`config.mk`:
```
export PLATFORM = asap7
export DESIGN_NAME = video_in_capture
export DESIGN_NICKNAME = d
export VERILOG_FILES = /design/src/rtl/video_in_capture.sv
export SDC_FILE = /design/constraint.sdc
export NUM_CORES = 1
export LEC_CHECK = 0
export ABC_AREA = 0
export BUFFER_PORTS_ARGS = -buffer_cell BUFx2_ASAP7_75t_R
export CAP_MARGIN = 25
export CORE_MARGIN = 0.5
export CORE_UTILIZATION = 43
export CORNER = BC
export DETAILED_ROUTE_END_ITERATION = 8
export MAX_ROUTING_LAYER = M5
export SYNTH_ARGS = -nofsm -noshare
export SYNTH_HDL_FRONTEND = slang
export SYNTH_SLANG_ARGS = --single-unit
```
`constraint.sdc`:
```
# times in ps, capacitances in fF
create_clock -name clk -period 540 [get_ports clk]
set_input_delay 108 -clock clk [delete_from_list [all_inputs] [get_ports clk]]
set_output_delay 108 -clock clk [all_outputs]
set_load 5 [all_outputs]
```
`src/rtl/video_in_capture.sv`:
```
// Camera-style video receiver: oversamples clk_in in the clk domain, writes active pixels to a FIFO
// and checks frame geometry. Optional `VIDEO_IN_TEST_PATTERN_EN replaces pixels with counter sums.
module video_in_capture #(
  parameter int unsigned WIDTH  = 640,
  parameter int unsigned HEIGHT = 480
) (
  input  logic       clk,
  input  logic       nRST,
  input  logic       clk_in,
  input  logic [7:0] pixel_in,
  input  logic       frame_valid_in,
  input  logic       line_valid_in,
  input  logic       fifo_full,
  output logic       w_en,
  output logic [7:0] w_data,
  input  logic       clr_err,
  output logic       frame_start,
  output logic       frame_done,
  output logic       err_line,
  output logic       err_frame,
  output logic       overflow
);

  localparam logic [10:0] WidthC  = 11'(WIDTH);
  localparam logic [9:0]  HeightL = 10'(HEIGHT);

  typedef enum logic [1:0] {StSync, StIdle, StActive, StDrop} state_e;

  state_e      r_state, w_state_d;
  logic        r_cin_s1, r_cin_s2, r_cin_h;
  logic        r_smp;
  logic [7:0]  r_pix;
  logic        r_fv, r_lv, r_fv_prev, r_lv_prev;
  logic [10:0] r_pix_c, w_pix_c_d, w_pix_c_inc;
  logic [9:0]  r_pix_l, w_pix_l_d, w_pix_l_inc, w_line_total;
  logic        r_err_line, r_err_frame, r_overflow;
  logic        w_err_line_d, w_err_frame_d, w_overflow_d;
  logic        w_strobe, w_fv_rise, w_fv_fall;

  // Falling edge of the synchronized source clock lands mid-period, when data is stable.
  assign w_strobe    = r_cin_h & ~r_cin_s2;
  assign w_fv_rise   = r_fv & ~r_fv_prev;
  assign w_fv_fall   = r_fv_prev & ~r_fv;
  assign w_pix_c_inc = (&r_pix_c) ? r_pix_c : r_pix_c + 11'd1;
  assign w_pix_l_inc = (&r_pix_l) ? r_pix_l : r_pix_l + 10'd1;

  always_ff @(posedge clk or negedge nRST) begin
    if (!nRST) begin
      r_cin_s1    <= 1'b0;
      r_cin_s2    <= 1'b0;
      r_cin_h     <= 1'b0;
      r_smp       <= 1'b0;
      r_pix       <= 8'd0;
      r_fv        <= 1'b0;
      r_lv        <= 1'b0;
      r_fv_prev   <= 1'b0;
      r_lv_prev   <= 1'b0;
      r_state     <= StSync;
      r_pix_c     <= 11'd0;
      r_pix_l     <= 10'd0;
      r_err_line  <= 1'b0;
      r_err_frame <= 1'b0;
      r_overflow  <= 1'b0;
    end else begin
      r_cin_s1    <= clk_in;
      r_cin_s2    <= r_cin_s1;
      r_cin_h     <= r_cin_s2;
      r_smp       <= w_strobe;
      if (w_strobe) begin
        r_pix     <= pixel_in;
        r_fv      <= frame_valid_in;
        r_lv      <= line_valid_in;
        r_fv_prev <= r_fv;
        r_lv_prev <= r_lv;
      end
      r_state     <= w_state_d;
      r_pix_c     <= w_pix_c_d;
      r_pix_l     <= w_pix_l_d;
      r_err_line  <= w_err_line_d;
      r_err_frame <= w_err_frame_d;
      r_overflow  <= w_overflow_d;
    end
  end

  always_comb begin
    w_state_d     = r_state;
    w_pix_c_d     = r_pix_c;
    w_pix_l_d     = r_pix_l;
    w_line_total  = r_pix_l;
    w_err_line_d  = clr_err ? 1'b0 : r_err_line;
    w_err_frame_d = clr_err ? 1'b0 : r_err_frame;
    w_overflow_d  = clr_err ? 1'b0 : r_overflow;
    w_en          = 1'b0;
    frame_start   = 1'b0;
    frame_done    = 1'b0;
    if (r_smp) begin
      case (r_state)
        StSync: if (!r_fv) w_state_d = StIdle;
        StIdle: begin
          if (w_fv_rise) begin
            frame_start = 1'b1;
            w_pix_c_d   = 11'd0;
            w_pix_l_d   = 10'd0;
            w_state_d   = StActive;
          end
        end
        StActive: begin
          if (w_fv_fall) begin
            // A line still open at frame end is closed before the line count is judged.
            if (r_lv_prev) begin
              if (r_pix_c != WidthC) w_err_line_d = 1'b1;
              w_line_total = w_pix_l_inc;
            end
            if (w_line_total != HeightL) w_err_frame_d = 1'b1;
            w_pix_c_d  = 11'd0;
            w_pix_l_d  = w_line_total;
            frame_done = 1'b1;
            w_state_d  = StIdle;
          end else if (r_fv) begin
            if (r_lv) begin
              if (!fifo_full) begin
                w_en      = 1'b1;
                w_pix_c_d = w_pix_c_inc;
              end else begin
                w_overflow_d = 1'b1;
                w_state_d    = StDrop;
              end
            end else if (r_lv_prev) begin
              if (r_pix_c != WidthC) w_err_line_d = 1'b1;
              w_pix_l_d = w_pix_l_inc;
              w_pix_c_d = 11'd0;
            end
          end
        end
        StDrop: begin
          if (w_fv_fall) begin
            frame_done = 1'b1;
            w_state_d  = StIdle;
          end
        end
        default: w_state_d = StSync;
      endcase
    end
  end

`ifdef VIDEO_IN_TEST_PATTERN_EN
  assign w_data = r_pix_c[7:0] + r_pix_l[7:0];
`else
  assign w_data = r_pix;
`endif

  assign err_line  = r_err_line;
  assign err_frame = r_err_frame;
  assign overflow  = r_overflow;

endmodule

```
After elaboration in Yosys (flattened, before gate mapping)
Cells that the tools add are included.
{ "op_classes": {"n_addsub": 2, "eq_ne": 15, "muxes": 58, "n_bitwise": 6, "n_reduce_logical": 8} }
{ "op_table": {"columns": ["op", "count"], "rows": [
  ["2-to-1 mux 10 bit", 9],
  ["2-to-1 mux 11 bit", 7],
  ["2-to-1 mux 1 bit", 32],
  ["case mux 11 bit (2 select lines)", 1],
  ["case mux 10 bit (2 select lines)", 1],
  ["2-to-1 mux 2 bit", 7],
  ["AND reduction 7 bit", 2],
  ["inequality test 3 bit (second input constant)", 4],
  ["inequality test 4 bit (second input constant)", 3],
  ["adder 11 x 1 -> 11 bit (second input constant)", 1],
  ["inequality test 11 x 10 -> 1 bit (second input constant)", 1],
  ["AND reduction 11 bit", 1],
  ["adder 10 x 1 -> 10 bit (second input constant)", 1],
  ["inequality test 10 x 9 -> 1 bit (second input constant)", 1],
  ["AND reduction 10 bit", 1],
  ["case mux 2 bit (4 select lines)", 1],
  ["inequality test 2 bit (second input constant)", 3],
  ["AND reduction 5 bit", 1],
  ["== test 2 bit (second input constant)", 2],
  ["bitwise AND 1 bit", 3],
  ["NOT 1 bit", 3],
  ["== test 2 x 1 -> 1 bit (second input constant)", 1],
  ["logical NOT 2 bit", 1],
  ["nonzero test 2 bit", 1],
  ["OR reduction 2 bit", 1]
]} }
{ "word_totals": {"reg_bits": 42, "input_bits": 15, "out_inout_bits": 14, "elab_cells": 104} }

Longest topological paths before layout
{ "logic_depth": {"ltp_word": 11, "depth_mapped": 7, "depth_no_buf": 5} }

Worst setup path after synthesis
No wires, ideal clock.
{ "synth_path": {"path_kind": "reg-to-output", "from": "register r_state[0]", "to": "output port w_en", "arrival_time_ps": 138.6, "t_required_ps": 432.0, "setup_slack_ps": 293.4, "path_stages_with_launch": 5, "path_buffers": 0, "path_cell_list": "DFFASRHQNx1 -> INVx1 -> OR3x1 -> OR3x1 -> NOR2x1"} }
{ "synth_via": {"elab_chain_len": 3} }
{ "synth_rtl": {"columns": ["item", "line_no", "text"], "rows": [
  ["start: declaration", "29", "state_e r_state, w_state_d;"],
  ["start signal: assignment", "58", "r_state <= StSync;"],
  ["start signal: assignment", "76", "r_state <= w_state_d;"],
  ["== test 2 bit", "97", "case (r_state)"],
  ["2-to-1 mux 1 bit", "97", null],
  ["2-to-1 mux 1 bit", "96", "if (r_smp) begin"],
  ["end: declaration", "14", "output logic w_en,"]
]} }
Every way passes these cells.

Final worst setup path
Same ends and word-level chain as after synthesis.

==> flow_results.org <==
** Yosys
- Yosys cell types :: 34
- Cells after synthesis :: approximately 260
- The synthesized design contains 42 register bits.
- Top area cells in the synthesized netlist :: DFFASRHQNx1 44%, OAI22x1 5.7%, AO21x1 5.3%, OR3x1 4.9%, INVx1 4.2%
- Summed over all instances, the cell type with the most area after synthesis is DFFASRHQNx1.
- Summing the sequential cell areas from Yosys gives 44.2% of the chip area.
- Share of the synthesized area in the top cell type :: roughly 44%
- Avg Inst Size Synth :: approximately 0.14 um2
- Total standard cell area after synthesis :: around 36 um2
- For this run, the number of Yosys warnings is 1.

** Finish
- Registers take about 16 um2.
- Signed area change from the synthesized netlist to the final layout :: 16.2%
- The finished layout holds 390 standard cells, fillers aside.
- In the final layout, the share of cells above drive strength 1 is about a quarter.
- Once layout is done, the placed cells without fillers occupy between 40 and 50 um2.
- The number of antenna diodes in the final layout is 0.
- Area of the multi-input gates :: 17.7 um2
- Fraction of the core area covered by cells at the end of the flow :: between 50% and 60%
- Fill cells in the final layout number 464.
- At the end of the flow, the number of nets in the layout was 338.

** Place
- At the end of routability-driven placement, the weighted congestion stood at around 0.56.
- IO Port Bufs :: 28
- Placement-stage worst setup slack :: ~280 ps
- Summed over all nets, the half-perimeter wirelength after detailed placement is 450 um.
- Number of placed instances, taps included :: between 300 and 400
- In this run the cell area measured after placement is ~41 um2.

** Timing
- The final critical path takes up 58.3% of the cycle.
- Achievable frequency :: 3180 MHz
- Slew of the pin with the lowest slew margin :: approximately 140 ps
- Setup repair after global routing left no endpoint under its margin.
- The max-slew violation count came to 0.
- The worst pin sits at a relative slew slack of a little under three fifths.
- Setup-failing EPs final :: 0
- On the final layout, the worst clock skew is approximately 5.1 ps.
- Time the final worst path needs with I/O delays and setup :: 315 ps
- Setup slack closes at 225 ps.
- Hold WS :: 32.5 ps
- The count of final hold-check violations was 0.
- Setup total negative slack on the finished layout was measured at 0 ps.

** Clocking
- For the worst-skew pair, the clock arrives at the later sink with an insertion delay of around 43 ps.
- Clock sinks :: 42
- Number of buffers inserted for hold repair after clock tree synthesis :: 0
- The H-tree was split into 2 levels.
- Post_cts resized :: 0
- Post-CTS setup buffers :: 0
- Clock tree from TritonCTS :: done
- CTS Root Cell :: BUFx2
- Clk pin slew, worst setup/hold paths :: 36 ps
- Clk buf depth :: 2
- Number of buffers added by the clock tree synthesis step :: 5

** Flow run
- Number of max-cap violations :: 0

** Critical path
- By instance count, the cell type seen most on the critical path is OR3x1.
- Top Family by Delay on Critical Path :: simple AND/OR/NAND/NOR gates
- Counting buffers and inverters, the worst setup path is 5 cells deep.
- The slowest stage of the critical path belongs to the cell DFFASRHQNx1.
- Crit path arrival time :: 207 ps
- Worst setup path category :: reg -> out
- In this run the worst setup path terminates at w_en.
- Measured in cells, the most critical reg-to-reg path has a length of 5.
- The endpoint identified for the worst register-to-register timing path is r_pix_c[2]$_DFFE_PN0P_.
- Crit start category :: register
- For flop-to-flop paths, the worst setup slack is 276 ps.
- Kind of capture point of the worst setup path :: output port
- The critical path starts at r_state[0]$_DFFE_PN0P_.
- STA puts the critical path data required time at between 400 and 500 ps.
- In this run the worst path has a maximum fanout of 5.
- Peak per-stage delay on the critical path :: ~56 ps
- Startpoint of the lowest-slack register-to-register path :: r_fv$_DFFE_PN0P_
- Critical Path, Cell by Cell :: INVx1 > OR3x1 > OR3x1 > NOR2x1 > BUFx2
- Together, buffers and inverters on the worst path number 2.

** Drt
- The pre-antenna-repair detailed-routing pass consisted of 3 iterations.
- DRC violation count after routing :: 0
- Number of DRC violations after detailed-routing iteration 0 :: slightly above 60
- Once detail routing completed, the nets flagged for antenna violations numbered 0.
- Per-cell via count in the routed design :: ~6.6
- After detailed routing, the average wire length per cell comes to between 1.5 and 2 um.
- Via count :: between 2000 and 3000
- The final layout contains routed wiring with a total length of 640 um.

** Status
- Result of the run :: complete, no violations

** Floorplanning
- Once the floorplan was initialized, standard cells occupied around 45% of the core.
- The floorplan step set the die height to between 10 and 15 um.
- DIE AREA :: between 100 and 150 um2
- Placement Rows :: 33
- Floorplan Core Area :: about 81 um2
- Horizontal die dimension :: 10.2 um
- Boundary pin count :: 29

** Power
- P per Cell Area :: roughly 7100 nW/um2
- Worst vdd ir :: between 1500 and 2000 uV
- The analysis attributes to cell leakage a power of ~19 nW.
- Overall power after layout :: ~300 uW

** GRT
- Entering global routing, the biggest net connects 43 pins.
- First-pass GRT wire length :: 1.05 mm
- Total routing resource utilization after global routing :: 10.4%
- The number of global-route vias before repair is approximately 2300.
- Overall overflow remaining after global route :: 0

** Hold path
- The tightest min-delay check is of the reg -> reg type.
## layout by cell type, fill, tap and decap left out, drive strengths merged, types with 2 or more instances in the layout
| cell | synthesis | layout |
|---|---|---|
| AOI21 | 5 | 5 |
| AND3 | 11 | 11 |
| OA211 | 12 | 12 |
| OR3 | 22 | 22 |
| OAI21 | 4 | 4 |
| TIEHI | 1 | 42 |
| XNOR2 | 2 | 2 |
| AND5 | 2 | 2 |
| BUF | 10 | 33 |
| INV | 36 | 38 |
| AND4 | 6 | 6 |
| NOR2 | 15 | 15 |
| DFFASRHQN | 42 | 42 |
| OR4 | 8 | 8 |
| AOI221 | 2 | 2 |
| OAI22 | 14 | 14 |
| AO221 | 2 | 2 |
| NAND2 | 15 | 15 |
| AND2 | 8 | 8 |
| OA21 | 12 | 12 |
| AO21 | 22 | 22 |
## state kept, by name, summed over array words and instances, names as in the netlist
name,cells
overflow,1
r_lv_prev,1
r_pix_l,10
r_lv,1
err_line,1
r_fv,1
w_data,8
r_cin_s1,1
r_fv_prev,1
r_pix_c,11
r_smp,1
r_cin_h,1
err_frame,1
r_state,2
r_cin_s2,1
## routing by layer
layer / wire length (um) / share of wire [%] / vias up / track usage, %
M1: - / - / 996 / -
M2: 272 / 43 / 1433 / 19.8
M3: 315 / 49 / 114 / 15.5
M4: 39 / 6.1 / 13 / 2.18
M5: 12 / 1.9 / 0 / 1.80
M6: 0 / 0 / 0 / -
M7: 0 / 0 / - / -
## area by class of cell
type / count / share of cell area (%)
Clock buffer: 5 / 0.870
Clock inverter: 3 / 1.25
Inverter: 36 / 3.80
Multi-Input combinational cell: 168 / 42.2
Sequential cell: 42 / 38.0
Tap cell: 66 / 4.60
Tie cell: 42 / 4.39
Timing Repair Buffer: 28 / 4.87
## logic make-up (layout without fill, tap and decap cells)
kind of cell,after synthesis,after routing,synth area share (%)
AO/OA/AOI/OAI,75,75,24.1
flip-flops,42,42,44.2
AND/OR/NAND/NOR,91,91,24.0
other,1,42,0.121
XOR/XNOR,2,2,0.890
buffers and inverters,46,72,6.67
## where the power goes
| group | switching (mW) | internal, mW | total (mW) |
|---|---|---|---|
| Combinational | 0.0478 | 0.0404 | 0.0883 |
| Clock | 0.0462 | 0.0182 | 0.0643 |
| Sequential | 0.0311 | 0.112 | 0.143 |
| Total | 0.125 | 0.171 | 0.296 |
## Yosys cell counts
master / instances
OAI22x1: 14
INVx2: 1
AOI21x1: 5
AND2x2: 8
OR3x4: 2
AO221x1: 1
BUFx3: 1
BUFx6f: 1
AO221x2: 1
AND4x2: 2
AND4x1: 4
AOI221x1: 2
TIEHIx1: 1
AO32x1: 1
BUFx2: 8
OR2x2: 1
AO21x1: 22
NAND2x1: 15
NOR3x1: 1
OA21x2: 12
NOR2x1: 15
OA211x2: 12
AND3x1: 11
OR5x1: 1
OR4x1: 7
INVx1: 35
AND5x1: 2
OR3x1: 20
OR4x2: 1
DFFASRHQNx1: 42
NAND3x2: 1
XNOR2x2: 2
OA31x2: 1
OAI21x1: 4
## how the worst min path moves through the flow
| stage | start | endpoint | slack (ps) | depth (start not counted) |
|---|---|---|---|---|
| floorplan | r_cin_s1$_DFF_PN0_ | r_cin_s2$_DFF_PN0_ | 31 | 1 |
| global placement | r_cin_s1$_DFF_PN0_ | r_cin_s2$_DFF_PN0_ | 32 | 1 |
| detailed placement | r_cin_s1$_DFF_PN0_ | r_cin_s2$_DFF_PN0_ | 33 | 1 |
| CTS | r_cin_s1$_DFF_PN0_ | r_cin_s2$_DFF_PN0_ | 33 | 1 |
| finish | r_cin_s1$_DFF_PN0_ | r_cin_s2$_DFF_PN0_ | 33 | 1 |
| global route | r_cin_s1$_DFF_PN0_ | r_cin_s2$_DFF_PN0_ | 34 | 1 |
(Power assumes the default switching activity.)
